This design was run with modified .lib files in place of the original ASAP7 PDK's. Gate delays, capacitances and power were changed (see the excerpt below), so these are not the results of the original ASAP7. The PDK's .lef, .gds and wire RC files are unchanged.

==> config.mk <==
export PLATFORM = asap7
export DESIGN_NAME = fifo_wr_arbiter_flat
export DESIGN_NICKNAME = d
export VERILOG_FILES = /design/src/rtl/fifo_wr_arbiter_if.sv /design/src/rtl/fifo_wr_arbiter.sv /design/src/flat_wrapper.sv
export SDC_FILE = /design/constraint.sdc
export NUM_CORES = 1
export LEC_CHECK = 0
export BUFFER_PORTS_ARGS = -buffer_cell BUFx2_ASAP7_75t_R
export CELL_PAD_IN_SITES_DETAIL_PLACEMENT = 1
export CELL_PAD_IN_SITES_GLOBAL_PLACEMENT = 1
export CORE_MARGIN = 1.2
export CORE_UTILIZATION = 43
export CORNER = TC
export DETAILED_ROUTE_END_ITERATION = 7
export GPL_TIMING_DRIVEN = 0
export PLACE_DENSITY = 0.84
export SYNTH_ARGS = -nofsm -noshare
export SYNTH_HDL_FRONTEND = slang
export SYNTH_SLANG_ARGS = --single-unit
export TC_NLDM_LIB_FILES = /design/modified/asap7sc7p5t_AO_RVT_TT_nldm_211120.lib /design/modified/asap7sc7p5t_INVBUF_RVT_TT_nldm_220122.lib /design/modified/asap7sc7p5t_OA_RVT_TT_nldm_211120.lib /design/modified/asap7sc7p5t_SIMPLE_RVT_TT_nldm_211120.lib /design/modified/asap7sc7p5t_SEQ_RVT_TT_nldm_220123.lib
==> constraint.sdc <==
# times in ps, capacitances in fF
create_clock -name clk -period 460 [get_ports clk]
set_clock_uncertainty 5 [all_clocks]
set_input_delay 92 -clock clk [delete_from_list [all_inputs] [get_ports clk]]
set_output_delay 92 -clock clk [all_outputs]
set_load 0.5 [all_outputs]
==> src/rtl/fifo_wr_arbiter_if.sv <==
// Write-side bus between producers, the round-robin arbiter and the bit-serial FIFO.
// The master modport is the arbiter's view; the slave modport is the producers' and FIFO's view.
interface fifo_wr_arbiter_if #(
  parameter int unsigned NUM_REQ = 4,
  parameter int unsigned DATA_W  = 1
);
  logic [NUM_REQ-1:0]        req_valid;
  logic [NUM_REQ*DATA_W-1:0] req_data;
  logic [NUM_REQ-1:0]        req_ready;
  logic                      fifo_wr_en;
  logic [DATA_W-1:0]         fifo_din;
  logic                      fifo_rd_done;

  modport master (
    input  req_valid, req_data, fifo_rd_done,
    output req_ready, fifo_wr_en, fifo_din
  );

  modport slave (
    output req_valid, req_data, fifo_rd_done,
    input  req_ready, fifo_wr_en, fifo_din
  );
endinterface

==> src/rtl/fifo_wr_arbiter.sv <==
// Round-robin, burst-limited arbiter sharing one FIFO write port among NUM_REQ producers.
// Free space is tracked with a local credit counter, so the FIFO full flag is not needed.
module fifo_wr_arbiter #(
  parameter int unsigned NUM_REQ   = 4,
  parameter int unsigned DATA_W    = 1,
  parameter int unsigned DEPTH     = 8,
  parameter int unsigned MAX_BURST = 4,
  localparam int unsigned CW = $clog2(DEPTH + 1),
  localparam int unsigned GW = $clog2(NUM_REQ)
) (
  input  logic                  clk,
  input  logic                  rst,
  fifo_wr_arbiter_if.master     bus,
  output logic [CW-1:0]         credits,
  output logic [GW-1:0]         grant_id,
  output logic                  busy,
  output logic                  overflow_err
);

  localparam int unsigned BW = $clog2(MAX_BURST + 1);

  typedef enum logic {S_IDLE, S_BURST} state_t;

  state_t            r_state, w_state_nxt;
  logic [CW-1:0]     r_credits, w_credits_nxt;
  logic [GW-1:0]     r_grant, w_grant_nxt;
  logic [GW-1:0]     r_rr_ptr, w_rr_ptr_nxt;
  logic [GW-1:0]     w_winner, w_idx;
  logic              w_found;
  logic [BW-1:0]     r_burst_cnt, w_burst_cnt_nxt;
  logic              r_wr_en;
  logic [DATA_W-1:0] r_din;
  logic              r_ovf;
  logic              w_can_write, w_xfer, w_rd_eff;

  // Ready depends only on registered state, never on req_valid.
  assign w_can_write = (r_state == S_BURST) && (r_credits != '0);
  assign w_xfer      = w_can_write && bus.req_valid[r_grant];
  assign w_rd_eff    = bus.fifo_rd_done && (r_credits != CW'(DEPTH));

  always_comb begin
    w_credits_nxt = r_credits;
    case ({w_xfer, w_rd_eff})
      2'b10:   w_credits_nxt = r_credits - CW'(1);
      2'b01:   w_credits_nxt = r_credits + CW'(1);
      default: w_credits_nxt = r_credits;
    endcase
  end

  // First valid producer searching upward from the one after the last winner.
  always_comb begin
    w_winner = '0;
    w_found  = 1'b0;
    w_idx    = '0;
    for (int unsigned k = 1; k <= NUM_REQ; k++) begin
      w_idx = GW'((32'(r_rr_ptr) + k) % NUM_REQ);
      if (!w_found && bus.req_valid[w_idx]) begin
        w_found  = 1'b1;
        w_winner = w_idx;
      end
    end
  end

  always_comb begin
    w_state_nxt     = r_state;
    w_grant_nxt     = r_grant;
    w_rr_ptr_nxt    = r_rr_ptr;
    w_burst_cnt_nxt = r_burst_cnt;
    case (r_state)
      S_IDLE: begin
        if (w_found && (r_credits != '0)) begin
          w_state_nxt     = S_BURST;
          w_grant_nxt     = w_winner;
          w_rr_ptr_nxt    = w_winner;
          w_burst_cnt_nxt = '0;
        end
      end
      S_BURST: begin
        if (w_xfer) w_burst_cnt_nxt = r_burst_cnt + BW'(1);
        if ((w_xfer && (r_burst_cnt == BW'(MAX_BURST - 1))) ||
            !bus.req_valid[r_grant] || (w_credits_nxt == '0))
          w_state_nxt = S_IDLE;
      end
      default: w_state_nxt = S_IDLE;
    endcase
  end

  always_ff @(posedge clk or posedge rst) begin
    if (rst) begin
      r_state     <= S_IDLE;
      r_credits   <= CW'(DEPTH);
      r_grant     <= '0;
      r_rr_ptr    <= GW'(NUM_REQ - 1);
      r_burst_cnt <= '0;
      r_wr_en     <= 1'b0;
      r_din       <= '0;
      r_ovf       <= 1'b0;
    end else begin
      r_state     <= w_state_nxt;
      r_credits   <= w_credits_nxt;
      r_grant     <= w_grant_nxt;
      r_rr_ptr    <= w_rr_ptr_nxt;
      r_burst_cnt <= w_burst_cnt_nxt;
      r_wr_en     <= w_xfer;
      if (w_xfer) r_din <= bus.req_data[32'(r_grant) * DATA_W +: DATA_W];
      if (bus.fifo_rd_done && (r_credits == CW'(DEPTH))) r_ovf <= 1'b1;
    end
  end

  always_comb begin
    bus.req_ready = '0;
    if (w_can_write) bus.req_ready[r_grant] = 1'b1;
  end

  assign bus.fifo_wr_en = r_wr_en;
  assign bus.fifo_din   = r_din;
  assign credits        = r_credits;
  assign grant_id       = r_grant;
  assign busy           = (r_state == S_BURST);
  assign overflow_err   = r_ovf;

endmodule

==> src/flat_wrapper.sv <==
// flat-port wrapper written by rule: the top's interface ports become plain ports
module fifo_wr_arbiter_flat 
#(
  parameter int unsigned NUM_REQ   = 4,
  parameter int unsigned DATA_W    = 1,
  parameter int unsigned DEPTH     = 8,
  parameter int unsigned MAX_BURST = 4,
  localparam int unsigned CW = $clog2(DEPTH + 1),
  localparam int unsigned GW = $clog2(NUM_REQ)
)
  (clk, rst, credits, grant_id, busy, overflow_err, bus_req_valid, bus_req_data, bus_fifo_rd_done, bus_req_ready, bus_fifo_wr_en, bus_fifo_din);
  fifo_wr_arbiter_if #(.NUM_REQ(NUM_REQ), .DATA_W(DATA_W)) bus_i ();
  input  logic clk;
  input  logic rst;
  output logic [CW-1:0] credits;
  output logic [GW-1:0] grant_id;
  output logic busy;
  output logic overflow_err;
  input wire logic [$bits(bus_i.req_valid)-1:0] bus_req_valid;
  input wire logic [$bits(bus_i.req_data)-1:0] bus_req_data;
  input wire logic [$bits(bus_i.fifo_rd_done)-1:0] bus_fifo_rd_done;
  output wire logic [$bits(bus_i.req_ready)-1:0] bus_req_ready;
  output wire logic [$bits(bus_i.fifo_wr_en)-1:0] bus_fifo_wr_en;
  output wire logic [$bits(bus_i.fifo_din)-1:0] bus_fifo_din;
  assign bus_i.req_valid = bus_req_valid;
  assign bus_i.req_data = bus_req_data;
  assign bus_i.fifo_rd_done = bus_fifo_rd_done;
  assign bus_req_ready = bus_i.req_ready;
  assign bus_fifo_wr_en = bus_i.fifo_wr_en;
  assign bus_fifo_din = bus_i.fifo_din;
  fifo_wr_arbiter #(.NUM_REQ(NUM_REQ), .DATA_W(DATA_W), .DEPTH(DEPTH), .MAX_BURST(MAX_BURST)) u_core (.clk(clk), .rst(rst), .bus(bus_i), .credits(credits), .grant_id(grant_id), .busy(busy), .overflow_err(overflow_err));
endmodule
==> asap7_excerpts/config.mk <==
# From asap7/config.mk (excerpt)
# The design's config.mk overrides what is set with ?=.
export DONT_USE_CELLS          = *x1p*_ASAP7* *xp*_ASAP7*
export DONT_USE_CELLS          += SDF* ICG*
export PLACE_DENSITY ?= 0.60
export MIN_ROUTING_LAYER       ?= M2
export MIN_CLK_ROUTING_LAYER   ?= M4
export MAX_ROUTING_LAYER       ?= M7
==> asap7_excerpts/tech.lef <==
# From asap7/lef/asap7_tech_1x_201209.lef (excerpt)
LAYER M2
  TYPE ROUTING ;
  DIRECTION HORIZONTAL ;
  WIDTH 0.018 ;
  PITCH 0.045 0.036 ;
END M2
LAYER M3
  TYPE ROUTING ;
  DIRECTION VERTICAL ;
  PITCH 0.036 ;
  WIDTH 0.018 ;
END M3
LAYER M4
  TYPE ROUTING ;
  DIRECTION HORIZONTAL ;
  PITCH 0.048 ;
  WIDTH 0.024 ;
END M4
LAYER M5
  TYPE ROUTING ;
  DIRECTION VERTICAL ;
  PITCH 0.048 ;
  WIDTH 0.024 ;
END M5
LAYER M6
  TYPE ROUTING ;
  DIRECTION HORIZONTAL ;
  PITCH 0.064 ;
  WIDTH 0.032 ;
END M6
LAYER M7
  TYPE ROUTING ;
  DIRECTION VERTICAL ;
  PITCH 0.064 ;
  WIDTH 0.032 ;
  TYPE ROUTING ;
  DIRECTION VERTICAL ;
END M7
# From asap7/lef/asap7sc7p5t_28_R_1x_220121a.lef (excerpt)
SITE asap7sc7p5t
  CLASS CORE ;
  SIZE 0.054 BY 0.270 ;
END asap7sc7p5t
==> asap7_excerpts/setRC.tcl <==
# From asap7/setRC.tcl (excerpt)
# Resistance in kohm and capacitance in fF, per um of wire. Final timing uses extracted values instead.
set_layer_rc -layer M2 -resistance 4.62311E-02 -capacitance 1.84542E-01
set_layer_rc -layer M3 -resistance 3.63251E-02 -capacitance 1.53955E-01
set_layer_rc -layer M4 -resistance 2.03083E-02 -capacitance 1.89434E-01
set_layer_rc -layer M5 -resistance 1.93005E-02 -capacitance 1.71593E-01
set_layer_rc -layer M6 -resistance 1.18619E-02 -capacitance 1.76146E-01
set_layer_rc -layer M7 -resistance 1.25311E-02 -capacitance 1.47030E-01
set_wire_rc -signal -resistance 3.23151E-02 -capacitance 1.73323E-01
set_wire_rc -clock -resistance 5.13971E-02 -capacitance 1.44549E-01
==> asap7_excerpts/modified/cells.lib <==
/* modified .lib (not the original values) */
/* Excerpt of the modified library that the flow read. Cells: for some kinds of gate, the type with
   the most total area after synthesis of run 1. It also covers part of the worst setup path after
   layout of run 1. Some of that path's arcs have their delay table, with only the index points near
   the path's slews and loads. Of an arc's conditions, only those that set its delay on the path are
   kept. Further tables are examples, with their first few index points only. Units and nominal
   conditions, the same in each file, are given once. Other cells, attributes and tables are
   omitted. */
/* /design/modified/asap7sc7p5t_AO_RVT_TT_nldm_211120.lib (modified) */
library (asap7sc7p5t_AO_RVT_TT_nldm_211120) {
  delay_model : table_lookup;
  capacitive_load_unit (1,ff);
  leakage_power_unit : "1pW";
  time_unit : "1ps";
  voltage_unit : "1V";
  input_threshold_pct_fall : 50;
  input_threshold_pct_rise : 50;
  nom_voltage : 0.7;
  output_threshold_pct_fall : 50;
  output_threshold_pct_rise : 50;
  slew_lower_threshold_pct_fall : 10;
  slew_lower_threshold_pct_rise : 10;
  slew_upper_threshold_pct_fall : 90;
  slew_upper_threshold_pct_rise : 90;
  lu_table_template (delay_template_7x7_x1) {
    variable_1 : input_net_transition;
    variable_2 : total_output_net_capacitance;
  }
  power_lut_template (power_template_7x7_x1) {
    variable_1 : input_transition_time;
    variable_2 : total_output_net_capacitance;
  }
  cell (AO21x1_ASAP7_75t_R) {
    area : 0.08748;
    leakage_power () {
      value : 111.626;
    }
    pin (Y) {
      direction : output;
      function : "(A1 * A2) + (B)";
      max_capacitance : 46.08;
      internal_power () {
        related_pin : "B";
        when : "(!A1 * !A2)";
        rise_power (power_template_7x7_x1) {
          index_1 ("5, 10");
          index_2 ("0.72, 1.44");
          values ( \
            "0.133415, 0.138766", \
            "0.127924, 0.132973" \
          );
        }
      }
    }
    pin (A1) {
      direction : input;
      capacitance : 0.800676;
    }
    pin (A2) {
      direction : input;
      capacitance : 0.820829;
    }
    pin (B) {
      direction : input;
      capacitance : 0.821861;
    }
  }
  cell (AOI21x1_ASAP7_75t_R) {
    area : 0.11664;
    pin (Y) {
      direction : output;
      function : "(!A1 * !B) + (!A2 * !B)";
      max_capacitance : 23.04;
      timing () {
        related_pin : "A2";
        timing_sense : negative_unate;
        timing_type : combinational;
        cell_fall (delay_template_7x7_x1) {
          index_1 ("5, 10, 20, 40");
          index_2 ("2.88, 5.76");
          values ( \
            "8.71032, 13.8022", \
            "9.47782, 14.5707", \
            "10.9745, 16.083", \
            "13.5363, 19.0559" \
          );
        }
      }
    }
    pin (A1) {
      direction : input;
      capacitance : 1.60203;
    }
    pin (A2) {
      direction : input;
      capacitance : 1.38714;
    }
    pin (B) {
      direction : input;
      capacitance : 1.63349;
    }
  }
}
/* /design/modified/asap7sc7p5t_INVBUF_RVT_TT_nldm_220122.lib (modified) */
library (asap7sc7p5t_INVBUF_RVT_TT_nldm_211120) {
  lu_table_template (delay_template_7x7_x1) {
    variable_1 : input_net_transition;
    variable_2 : total_output_net_capacitance;
  }
  cell (BUFx5_ASAP7_75t_R) {
    area : 0.11664;
    pin (Y) {
      direction : output;
      function : "A";
      max_capacitance : 184.32;
      timing () {
        related_pin : "A";
        timing_sense : positive_unate;
        timing_type : combinational;
        cell_rise (delay_template_7x7_x1) {
          index_1 ("10, 20, 40");
          index_2 ("5.76, 11.52");
          values ( \
            "16.2617, 19.699", \
            "18.5845, 21.9917", \
            "22.6886, 26.1296" \
          );
        }
      }
    }
    pin (A) {
      direction : input;
      capacitance : 0.831332;
    }
  }
  cell (BUFx6f_ASAP7_75t_R) {
    area : 0.1458;
    leakage_power () {
      value : 552.517;
    }
    pin (Y) {
      direction : output;
      function : "A";
      max_capacitance : 184.32;
    }
    pin (A) {
      direction : input;
      capacitance : 1.58779;
    }
  }
  cell (INVx1_ASAP7_75t_R) {
    area : 0.04374;
    leakage_power () {
      value : 79.8077;
    }
    pin (Y) {
      direction : output;
      function : "!A";
      max_capacitance : 46.08;
      timing () {
        related_pin : "A";
        timing_sense : negative_unate;
        timing_type : combinational;
        cell_rise (delay_template_7x7_x1) {
          index_1 ("5, 10, 20");
          index_2 ("0.72, 1.44, 2.88");
          values ( \
            "4.62779, 6.59364, 10.4356", \
            "5.82857, 7.78265, 11.5996", \
            "7.76744, 10.23, 14.1803" \
          );
        }
      }
    }
    pin (A) {
      direction : input;
      capacitance : 0.607529;
    }
  }
}
/* /design/modified/asap7sc7p5t_OA_RVT_TT_nldm_211120.lib (modified) */
library (asap7sc7p5t_OA_RVT_TT_nldm_211120) {
  lu_table_template (delay_template_7x7_x1) {
    variable_1 : input_net_transition;
    variable_2 : total_output_net_capacitance;
  }
  cell (OA31x2_ASAP7_75t_R) {
    area : 0.2187;
    leakage_power () {
      value : 258.015;
    }
    pin (Y) {
      direction : output;
      function : "(A1 * B1) + (A2 * B1) + (A3 * B1)";
      max_capacitance : 92.16;
      timing () {
        related_pin : "B1";
        timing_sense : positive_unate;
        timing_type : combinational;
        when : "(A1 * !A2 * !A3)";
        cell_fall (delay_template_7x7_x1) {
          index_1 ("20, 40, 80");
          index_2 ("2.88, 5.76, 11.52");
          values ( \
            "35.3384, 41.6428, 52.1351", \
            "42.5831, 48.8782, 59.2778", \
            "54.7934, 61.3336, 72.0784" \
          );
        }
      }
    }
    pin (A1) {
      direction : input;
      capacitance : 1.04929;
    }
    pin (A2) {
      direction : input;
      capacitance : 1.05472;
    }
    pin (A3) {
      direction : input;
      capacitance : 1.26573;
    }
    pin (B1) {
      direction : input;
      capacitance : 0.597142;
    }
  }
}
/* /design/modified/asap7sc7p5t_SIMPLE_RVT_TT_nldm_211120.lib (modified) */
library (asap7sc7p5t_SIMPLE_RVT_TT_nldm_211120) {
  lu_table_template (delay_template_7x7_x1) {
    variable_1 : input_net_transition;
    variable_2 : total_output_net_capacitance;
  }
  power_lut_template (power_template_7x7_x1) {
    variable_1 : input_transition_time;
    variable_2 : total_output_net_capacitance;
  }
  cell (AND3x1_ASAP7_75t_R) {
    area : 0.08748;
    leakage_power () {
      value : 110.836;
    }
    pin (Y) {
      direction : output;
      function : "(A * B * C)";
      max_capacitance : 46.08;
      timing () {
        related_pin : "B";
        timing_sense : positive_unate;
        timing_type : combinational;
        cell_rise (delay_template_7x7_x1) {
          index_1 ("40, 80");
          index_2 ("0.72, 1.44");
          values ( \
            "29.0456, 32.7369", \
            "34.6492, 38.3652" \
          );
        }
      }
      internal_power () {
        related_pin : "C";
        rise_power (power_template_7x7_x1) {
          index_1 ("5, 10");
          index_2 ("0.72, 1.44, 2.88");
          values ( \
            "0.11538, 0.120413, 0.125822", \
            "0.111586, 0.116388, 0.12183" \
          );
        }
      }
    }
    pin (A) {
      direction : input;
      capacitance : 0.796169;
    }
    pin (B) {
      direction : input;
      capacitance : 0.74657;
    }
    pin (C) {
      direction : input;
      capacitance : 0.745591;
    }
  }
  cell (FAx1_ASAP7_75t_R) {
    area : 0.20412;
    leakage_power () {
      value : 233.408;
    }
    pin (CON) {
      direction : output;
      function : "(!A * !B) + (!A * !CI) + (!B * !CI)";
      max_capacitance : 46.08;
      timing () {
        related_pin : "CI";
        timing_sense : negative_unate;
        timing_type : combinational;
        when : "(!A * B)";
        cell_rise (delay_template_7x7_x1) {
          index_1 ("10, 20, 40");
          index_2 ("2.88, 5.76, 11.52");
          values ( \
            "39.1735, 63.1509, 110.518", \
            "42.4176, 66.3526, 113.701", \
            "49.3544, 73.1383, 120.564" \
          );
        }
      }
    }
    pin (SN) {
      direction : output;
      function : "(A * B * !CI) + (A * !B * CI) + (!A * B * CI) + (!A * !B * !CI)";
      max_capacitance : 46.08;
    }
    pin (A) {
      direction : input;
      capacitance : 2.00966;
    }
    pin (B) {
      direction : input;
      capacitance : 2.19638;
    }
    pin (CI) {
      direction : input;
      capacitance : 1.64391;
    }
  }
  cell (NAND2x1_ASAP7_75t_R) {
    area : 0.08748;
    leakage_power () {
      value : 92.1479;
    }
    pin (Y) {
      direction : output;
      function : "(!A) + (!B)";
      max_capacitance : 46.08;
      timing () {
        related_pin : "A";
        timing_sense : negative_unate;
        timing_type : combinational;
        cell_rise (delay_template_7x7_x1) {
          index_1 ("5, 10, 20");
          index_2 ("0.72, 1.44");
          values ( \
            "9.6507, 12.4074", \
            "11.246, 14.0932", \
            "14.6482, 17.4417" \
          );
        }
      }
    }
    pin (A) {
      direction : input;
      capacitance : 1.00999;
    }
    pin (B) {
      direction : input;
      capacitance : 1.01014;
    }
  }
  cell (NOR2x1_ASAP7_75t_R) {
    area : 0.08748;
    leakage_power () {
      value : 70.574;
    }
    pin (Y) {
      direction : output;
      function : "(!A * !B)";
      max_capacitance : 46.08;
      timing () {
        related_pin : "A";
        timing_sense : negative_unate;
        timing_type : combinational;
        cell_rise (delay_template_7x7_x1) {
          index_1 ("5, 10, 20");
          index_2 ("0.72, 1.44, 2.88");
          values ( \
            "8.26157, 10.759, 15.6791", \
            "9.60001, 12.1172, 17.0628", \
            "11.7251, 14.526, 19.4982" \
          );
        }
      }
    }
    pin (A) {
      direction : input;
      capacitance : 1.30177;
    }
    pin (B) {
      direction : input;
      capacitance : 1.32233;
    }
  }
  cell (OR4x1_ASAP7_75t_R) {
    area : 0.10206;
    leakage_power () {
      value : 79.0559;
    }
    pin (Y) {
      direction : output;
      function : "(A) + (B) + (C) + (D)";
      max_capacitance : 46.08;
      timing () {
        related_pin : "C";
        timing_sense : positive_unate;
        timing_type : combinational;
        cell_fall (delay_template_7x7_x1) {
          index_1 ("40, 80, 160");
          index_2 ("0.72, 1.44");
          values ( \
            "45.4761, 49.7933", \
            "51.839, 56.349", \
            "61.2669, 65.9871" \
          );
        }
      }
    }
    pin (A) {
      direction : input;
      capacitance : 0.786951;
    }
    pin (B) {
      direction : input;
      capacitance : 0.728449;
    }
    pin (C) {
      direction : input;
      capacitance : 0.723066;
    }
    pin (D) {
      direction : input;
      capacitance : 0.748746;
    }
  }
  cell (TIEHIx1_ASAP7_75t_R) {
    area : 0.04374;
    leakage_power () {
      value : 1.64845;
    }
    pin (H) {
      direction : output;
      function : "1";
    }
  }
  cell (XNOR2x2_ASAP7_75t_R) {
    area : 0.16038;
    leakage_power () {
      value : 279.114;
    }
    pin (Y) {
      direction : output;
      function : "(A * B) + (!A * !B)";
      max_capacitance : 92.16;
      timing () {
        related_pin : "A";
        timing_sense : positive_unate;
        timing_type : combinational;
        when : "B";
        cell_rise (delay_template_7x7_x1) {
          index_1 ("5, 10, 20");
          index_2 ("1.44, 2.88");
          values ( \
            "20.1097, 23.5035", \
            "21.17, 24.5633", \
            "23.2345, 26.6166" \
          );
        }
      }
    }
    pin (A) {
      direction : input;
      capacitance : 1.23527;
    }
    pin (B) {
      direction : input;
      capacitance : 1.19424;
    }
  }
}
/* /design/modified/asap7sc7p5t_SEQ_RVT_TT_nldm_220123.lib (modified) */
library (asap7sc7p5t_SEQ_RVT_TT_nldm_220123) {
  lu_table_template (delay_template_7x7) {
    variable_1 : input_net_transition;
    variable_2 : total_output_net_capacitance;
  }
  power_lut_template (passive_power_template_7x1) {
    variable_1 : input_transition_time;
  }
  cell (DFFASRHQNx1_ASAP7_75t_R) {
    area : 0.37908;
    leakage_power () {
      value : 317.411;
    }
    pin (QN) {
      direction : output;
      function : "IQN";
      max_capacitance : 46.08;
      timing () {
        related_pin : "CLK";
        timing_sense : non_unate;
        timing_type : rising_edge;
        cell_rise (delay_template_7x7) {
          index_1 ("10, 20");
          index_2 ("5.76, 11.52, 23.04");
          values ( \
            "51.7366, 67.2749, 96.7168", \
            "53.8861, 69.4374, 98.7795" \
          );
        }
      }
    }
    pin (CLK) {
      direction : input;
      capacitance : 0.490673;
      internal_power () {
        when : "(!D * !RESETN * !SETN * !QN)";
        rise_power (passive_power_template_7x1) {
          index_1 ("5, 10");
          values ( \
            "0.259004, 0.256185" \
          );
        }
      }
    }
    pin (D) {
      direction : input;
      capacitance : 0.59538;
    }
    pin (RESETN) {
      direction : input;
      capacitance : 0.784177;
    }
    pin (SETN) {
      direction : input;
      capacitance : 1.14422;
    }
    ff (IQN,IQNN) {
      clear : "!SETN";
      clocked_on : "CLK";
      next_state : "!D";
      preset : "!RESETN";
    }
  }
}
# results with the modified .lib
Use of the excerpt's cells after synthesis of run 1
Cells by type
  DFFASRHQNx1: number 15, total area 5.686 um2
  AO21x1: number 11, total area 0.962 um2
  AND3x1: number 9, total area 0.787 um2
  INVx1: number 18, total area 0.787 um2
  OA31x2: number 3, total area 0.656 um2
  NAND2x1: number 7, total area 0.612 um2
  OR4x1: number 6, total area 0.612 um2
  NOR2x1: number 6, total area 0.525 um2
  XNOR2x2: number 3, total area 0.481 um2
  AOI21x1: number 3, total area 0.350 um2
  BUFx6f: number 2, total area 0.292 um2
  FAx1: number 1, total area 0.204 um2
  BUFx5: number 1, total area 0.117 um2
  TIEHIx1: number 1, total area 0.044 um2
  types not in the excerpt (16): number 32, total area 3.660 um2
  all cells: number 118, total area 15.776 um2

Worst setup path after layout of run 1, arc by arc
With extracted wires. A load is pins plus wire; the timer also models wire resistance, so a delay can differ from the table's value at that load.
Start of the path
  path kind: reg2reg
  clock arrival at the launching flip-flop: 28.3 ps
Arc by arc
  DFFASRHQNx1: arc CLK -> QN, edge in and out rise -> rise, wire delay to the input 0.0 ps, input transition 18.6 ps, fanout 7, load 8.18 fF, cell delay 59.8 ps, arrival at the output 88.1 ps
  AND3x1: arc B -> Y, edge in and out rise -> rise, wire delay to the input 0.3 ps, input transition 55.5 ps, fanout 1, load 0.89 fF, cell delay 32.1 ps, arrival at the output 120.5 ps
  BUFx5: arc A -> Y, edge in and out rise -> rise, wire delay to the input 0.0 ps, input transition 14.4 ps, fanout 8, load 9.13 fF, cell delay 18.9 ps, arrival at the output 139.5 ps
  AOI21x1: arc A2 -> Y, edge in and out rise -> fall, wire delay to the input 0.3 ps, input transition 15.2 ps, fanout 5, load 5.49 fF, cell delay 14.7 ps, arrival at the output 154.4 ps
  OA31x2: arc B1 -> Y, edge in and out fall -> fall, wire delay to the input 0.6 ps, input transition 25.9 ps, fanout 3, load 3.86 fF, cell delay 39.4 ps, arrival at the output 194.3 ps
  FAx1: arc CI -> CON, edge in and out fall -> rise, wire delay to the input 0.5 ps, input transition 22.1 ps, fanout 3, load 3.31 fF, cell delay 46.6 ps, arrival at the output 241.5 ps
  FAx1: arc CON -> SN, edge in and out rise -> fall, wire delay to the input 0.0 ps, input transition 82.5 ps, fanout 3, load 2.83 fF, cell delay 43.1 ps, arrival at the output 284.5 ps
  OR4x1: arc C -> Y, edge in and out fall -> fall, wire delay to the input 0.2 ps, input transition 90.9 ps, fanout 1, load 0.70 fF, cell delay 53.0 ps, arrival at the output 337.8 ps
  OA211x2: arc C -> Y, edge in and out fall -> fall, wire delay to the input 0.1 ps, input transition 15.9 ps, fanout 1, load 1.46 fF, cell delay 39.9 ps, arrival at the output 377.7 ps
  OA31x2: arc A1 -> Y, edge in and out fall -> fall, wire delay to the input 0.2 ps, input transition 15.1 ps, fanout 1, load 0.73 fF, cell delay 24.3 ps, arrival at the output 402.2 ps
At the end point
  data arrival time: 402.3 ps
  data required time: 479.4 ps
  setup slack: 77.2 ps

# results with the modified .lib
==> results.cfg, run 1 <==
[status]
status = finished, final reports clean

[synthesis]
synth_top_area_share_pct = 36.0
synth_area_um2 = 15.8
synthCells = 118
syn_area_per_cell_um2 = 0.134
ys_warn_count = 1
synthDistinctLibCells = 30
synth.area.top_cells = DFFASRHQNx1 (36%), AO21x1 (6.1%), AND3x1 (5.0%)
ys_ff_latch = 15
synth_top_cell_by_area = DFFASRHQNx1
yosysSeqAreaShare_pct = 36.0

[layout]
design_area_um2 = 19.6
layout_commonest_cell = BUFx2
layout_common_cells = BUFx2 (29), INVx1 (19), DFFASRHQNx1 (15), TIEHIx1 (15), AO21x1 (11)
area_growth_syn_to_layout_pct = 24.4
antenna-diode-count = 0
drive_above_1_share_pct = 32.5
utilization_pct = 57.7
fin_nets = 173

[clocking]
cts_resized = 0
root_buffer = BUFx2
hold_buffers = 0
htreeDepth = 1
clk_latency_ps = 28
cts_tree = built
cts.sinks = 15
clock_path_buffers = 2
clk_pin_slew_ps = 19
cts_setup_buffers = 0
cts_buffers = 3

[sta]
setup_viol = 0
fin_ws_ps = 77.2
fin_setup_tns_ps = 0
worst-slew-pin-transition_ps = 101
final.period_utilization_pct = 83.2
final_max_slew_viol_count = 0
fin_crit_ps = 383
rsz0062_at_grt = false
hold_violations = 0
max_freq_ghz = 2.61
slew_headroom_pct = 68.4

[drt]
wl_m3_um = 167
drt_iter0_drc = 17
routed_wl_um = 324
wl_m4_um = 22
num_vias = 1216
routedWlPerCell_um = 1.60
drtAntennaViolNets = 0
drt-pass1-iter-count = 2
viasPerCell = 6.02
drcViolationCount = 0
drt-m2-wl_um = 113

[critical_path]
path_class = reg2reg
cp.required_ps = 479
cp-start-kind = flip-flop
end_kind = flip-flop
cp_max_fo = 8
cp.arrival_ps = 402

[placed_design]
post-place-ws_ps = 55.2
place.gp.congestion = 0.480
place_area_um2 = 19.4
dp_hpwl_um = 270
io_buffers = 24

[floorplan]
initial_utilization_pct = 46.4
die-area_um2 = 71.5
pin_count = 25
rows = 21
die_w_um = 8.46
fp.coreArea_um2 = 34.0
die_y_um = 8.46

[flow_run]
cap_violations = 0

[power]
irDropWorstVdd_v = 0.00374
p_per_area_nw_per_um2 = 18500
finalPower_uw = 364
p_leak_uw = 0.0143

[min_path]
min_path_type = reg2reg

[global_routing]
grt_pass1_vias = 1204
grtUsageTotal_pct = 5.98
grt_max_degree = 16
grt-ovfl-total = 0
grt_pass1_wl_um = 531
==> synthesized netlist by cell type <==
master / n
BUFx2: 2
OAI22x1: 1
OA211x2: 5
AND2x2: 2
TIEHIx1: 1
BUFx5: 1
FAx1: 1
BUFx6f: 2
OAI21x1: 5
XNOR2x2: 3
NAND2x1: 7
AO21x1: 11
OA31x2: 3
AO32x1: 1
OR2x2: 2
INVx3: 1
AND4x1: 1
AOI221x1: 2
AO21x2: 1
INVx1: 18
AND3x1: 9
OR3x1: 3
NOR2x1: 6
OR4x1: 6
OA21x2: 2
DFFASRHQNx1: 15
AOI211x1: 2
INVx5: 1
AOI21x1: 3
AO22x1: 1
==> where the power goes <==
part           internal, uW  leakage [uW]  switching [uW]
combinational           127        0.0111             123
clock                  9.73      0.000316            13.2
sequential             64.5       0.00284            26.8
total                   201        0.0143             163
==> state kept, by name, indices dropped and copies added (netlist names) <==
| signal | cells |
|---|---|
| u_core.bus.fifo_din | 1 |
| u_core.bus.fifo_wr_en | 1 |
| u_core.busy | 1 |
| u_core.credits | 4 |
| u_core.grant_id | 2 |
| u_core.overflow_err | 1 |
| u_core.r_burst_cnt | 3 |
| u_core.r_rr_ptr | 2 |
==> cell type report <==
cell class	count	area [um2]
Timing Repair Buffer	24	1.75
Clock buffer	3	0.219
Buffer	5	0.554
Tie cell	15	0.656
Fill cell	264	14.4
Tap cell	42	1.22
Sequential cell	15	5.69
Multi-Input combinational cell	77	8.53
Clock inverter	1	0.0437
Inverter	20	0.962
==> kinds of logic (layout without fill, tap and decap cells) <==
logic type / Yosys count / in the layout / synth area share (%)
AOI/OAI and AO/OA: 37 / 37 / 29.1
xor gates and xnor gates: 3 / 3 / 3.05
adders and majority gates: 1 / 1 / 1.29
buffers and inverters: 25 / 53 / 9.61
DFF: 15 / 15 / 36.0
other: 1 / 15 / 0.277
and+or+nand+nor: 36 / 36 / 20.6
==> final timing paths <==
check                                                  start                                end  slack [ps]  cells past startpoint
max reg2reg                      u_core.credits[0]$_DFF_PP0_              u_core.busy$_DFF_PP0_          77                      8
min                        u_core.r_burst_cnt[2]$_DFFE_PP0P_  u_core.r_burst_cnt[2]$_DFFE_PP0P_          37                      1
max in group asynchronous                                rst     u_core.r_rr_ptr[0]$_DFFE_PP1P_         330                      2
min reg2reg                u_core.r_burst_cnt[2]$_DFFE_PP0P_  u_core.r_burst_cnt[2]$_DFFE_PP0P_          37                      1
min in group asynchronous                                rst    u_core.overflow_err$_DFFE_PP0P_          82                      2
max                              u_core.credits[0]$_DFF_PP0_              u_core.busy$_DFF_PP0_          77                      8
==> through the flow <==
stage / cells / hold WS, ps
final: 202 / 37.0
after CTS: 202 / 37.8
after floorplan: 132 / 35.1
after global placement: 198 / 36.6
after detailed placement: 198 / 37.9
after global routing: 202 / 39.1
==> critical path: stages, from the launching register on <==
cell         delay, ps
DFFASRHQNx1         60
AND3x1              32
BUFx5               19
AOI21x1             15
OA31x2              39
FAx1                90
OR4x1               53
OA211x2             40
OA31x2              24
==> metal layers <==
metal  vias up  track usage (%)  part of all wire, %
M7           -                0                    0
M1         475                -                    -
M4          21             1.85                  6.8
M6           0                0                    0
M2         657             12.1                   35
M5           0             2.43                  6.2
M3          63             12.8                   52
Note: power is estimated with default switching activity, not from simulation.
==> run 2: changes to the inputs <==
--- a/config.mk
+++ b/config.mk
@@ -9,11 +9,11 @@
 export CELL_PAD_IN_SITES_DETAIL_PLACEMENT = 1
 export CELL_PAD_IN_SITES_GLOBAL_PLACEMENT = 1
 export CORE_MARGIN = 1.2
-export CORE_UTILIZATION = 43
+export CORE_UTILIZATION = 39
 export CORNER = TC
 export DETAILED_ROUTE_END_ITERATION = 7
 export GPL_TIMING_DRIVEN = 0
-export PLACE_DENSITY = 0.84
+export PLACE_DENSITY = 0.81
 export SYNTH_ARGS = -nofsm -noshare
 export SYNTH_HDL_FRONTEND = slang
 export SYNTH_SLANG_ARGS = --single-unit
==> constraint.sdc (replaced) <==
# times in ps, capacitances in fF
create_clock -name clk -period 315 [get_ports clk]
set_clock_uncertainty 5 [all_clocks]
set_input_delay 63 -clock clk [delete_from_list [all_inputs] [get_ports clk]]
set_output_delay 63 -clock clk [all_outputs]
set_load 0.5 [all_outputs]
# results with the modified .lib
==> results.cfg, run 2 (same netlist as run 1, synthesis figures left out) <==
[sta]
final.period_utilization_pct = 101
final_max_slew_viol_count = 0
setup_viol = 1
worst-slew-pin-transition_ps = 99.0
hold_violations = 0
rsz0062_at_grt = true
slew_headroom_pct = 69.1
fin_setup_tns_ps = -4.21
max_freq_ghz = 3.13
fin_crit_ps = 319
fin_ws_ps = -4.21

[critical_path]
r2r_cells = 9
end_kind = flip-flop
cpPeakStageDelay_ps = 52
cp.depth = 9
cp_max_fo = 5
r2r_slack_ps = -4
crit_slowest_cell = FAx1
crit_buf_inv = 2
cp.required_ps = 336
cp-start-kind = flip-flop
cp.arrival_ps = 340
path_cells = BUFx6f -> NAND2x1 -> OA211x2 -> OA31x2 -> FAx1 -> BUFx3 -> OR4x1 -> OA211x2 -> OA31x2
path_class = reg2reg
cp_top_family = compound AO/OA/AOI/OAI gates

[floorplan]
pin_count = 25
initial_utilization_pct = 40.2
die-area_um2 = 76.7
die_y_um = 8.76
fp.coreArea_um2 = 39.2
rows = 23
die_w_um = 8.76

[placed_design]
place.gp.congestion = 0.471
io_buffers = 24
dp_hpwl_um = 263
dp.cells = 202

[power]
irDropWorstVdd_v = 0.00620
p_leak_uw = 0.0168
p_per_area_nw_per_um2 = 29000

[layout]
drive_above_1_share_pct = 39.8
fin_nets = 189
layout_commonest_cell = BUFx2
layout_common_cells = BUFx2 (29), INVx1 (18), BUFx3 (16)
utilization_pct = 54.1
area_growth_syn_to_layout_pct = 34.7
final_cells = 222
antenna-diode-count = 0
largest_reg_flops = 4

[clocking]
cts_tree = built
root_buffer = BUFx2
cts.sinks = 15
clk_pin_slew_ps = 21
clock_path_buffers = 2
cts_buffers = 3
htreeDepth = 1
clk_latency_ps = 30
hold_buffers = 0

[drt]
num_vias = 1323
drt_iter0_drc = 4
drtAntennaViolNets = 0
routed_wl_um = 375
routedWlPerCell_um = 1.69
drt-pass1-iter-count = 2
viasPerCell = 5.96
drcViolationCount = 0

[status]
status = finished, violations left
violations = setup timing

[min_path]
hold_depth = 1
min_path_type = reg2reg

[global_routing]
grtUsageTotal_pct = 5.89
grt_max_degree = 16
grt_pass1_wl_um = 592
grt-ovfl-total = 0
grt_pass1_vias = 1329

[flow_run]
cap_violations = 0
==> run 2: final timing paths <==
path	end	start
hold reg to reg	u_core.r_burst_cnt[2]$_DFFE_PP0P_	u_core.r_burst_cnt[2]$_DFFE_PP0P_
setup / recovery	u_core.busy$_DFF_PP0_	u_core.grant_id[0]$_DFFE_PP0P_
hold / removal	u_core.r_burst_cnt[2]$_DFFE_PP0P_	u_core.r_burst_cnt[2]$_DFFE_PP0P_
setup reg to reg	u_core.busy$_DFF_PP0_	u_core.grant_id[0]$_DFFE_PP0P_
max in group asynchronous	u_core.r_rr_ptr[0]$_DFFE_PP1P_	rst
min in group asynchronous	u_core.overflow_err$_DFFE_PP0P_	rst
==> run 2: stage by stage <==
| stage | setup slack [ps] | power, uW | area, um2 | hold slack [ps] |
|---|---|---|---|---|
| 2_1_floorplan | -34.5 | 431 | 16.4 | 35.1 |
| 3_3_place_gp | -54.0 | 493 | 19.5 | 36.6 |
| 3_5_place_dp | -60.1 | 500 | 19.5 | 37.1 |
| 4_1_cts | 0.101 | 601 | 20.9 | 36.5 |
| 5_1_grt | -10.6 | 640 | 21.2 | 37.9 |
| 6_report | -4.21 | 617 | 21.2 | 36.4 |
==> run 2: cell type report <==
| class | count | area, um2 |
|---|---|---|
| Clock buffer | 3 | 0.219 |
| Clock inverter | 1 | 0.0875 |
| Buffer | 5 | 0.554 |
| Multi-Input combinational cell | 77 | 8.59 |
| Tap cell | 46 | 1.34 |
| Sequential cell | 15 | 5.69 |
| Timing Repair Buffer | 40 | 3.15 |
| Fill cell | 307 | 18.0 |
| Tie cell | 15 | 0.656 |
| Inverter | 20 | 0.962 |
==> run 2: report_power, final <==
| part | switching [uW] | leakage (uW) | internal (uW) |
|---|---|---|---|
| Clock | 21.9 | 0.000436 | 15.6 |
| Sequential | 26.3 | 0.00284 | 94.0 |
| Combinational | 214 | 0.0135 | 245 |
==> run 2: per-layer routing <==
metal	GRT usage, %	routed length, um
M6	0	0
M4	1.81	27
M7	0	0
M3	13.4	208
M5	1.67	13
M2	11.5	126
==> run 2: timing repair <==
action | 4_1_cts | 5_1_grt
gates cloned | 0 | 0
pin swaps | 7 | 8
setup buffers | 13 | 3
setup endpoints to repair | 1 | 1
gates resized for setup | 0 | 1
==> run 2: worst reg2reg max path: stages (launching register included) <==
cell         delay (ps)
DFFASRHQNx1          41
BUFx6f               15
NAND2x1              10
OA211x2              35
OA31x2               38
FAx1                 52
BUFx3                19
OR4x1                39
OA211x2              37
OA31x2               24
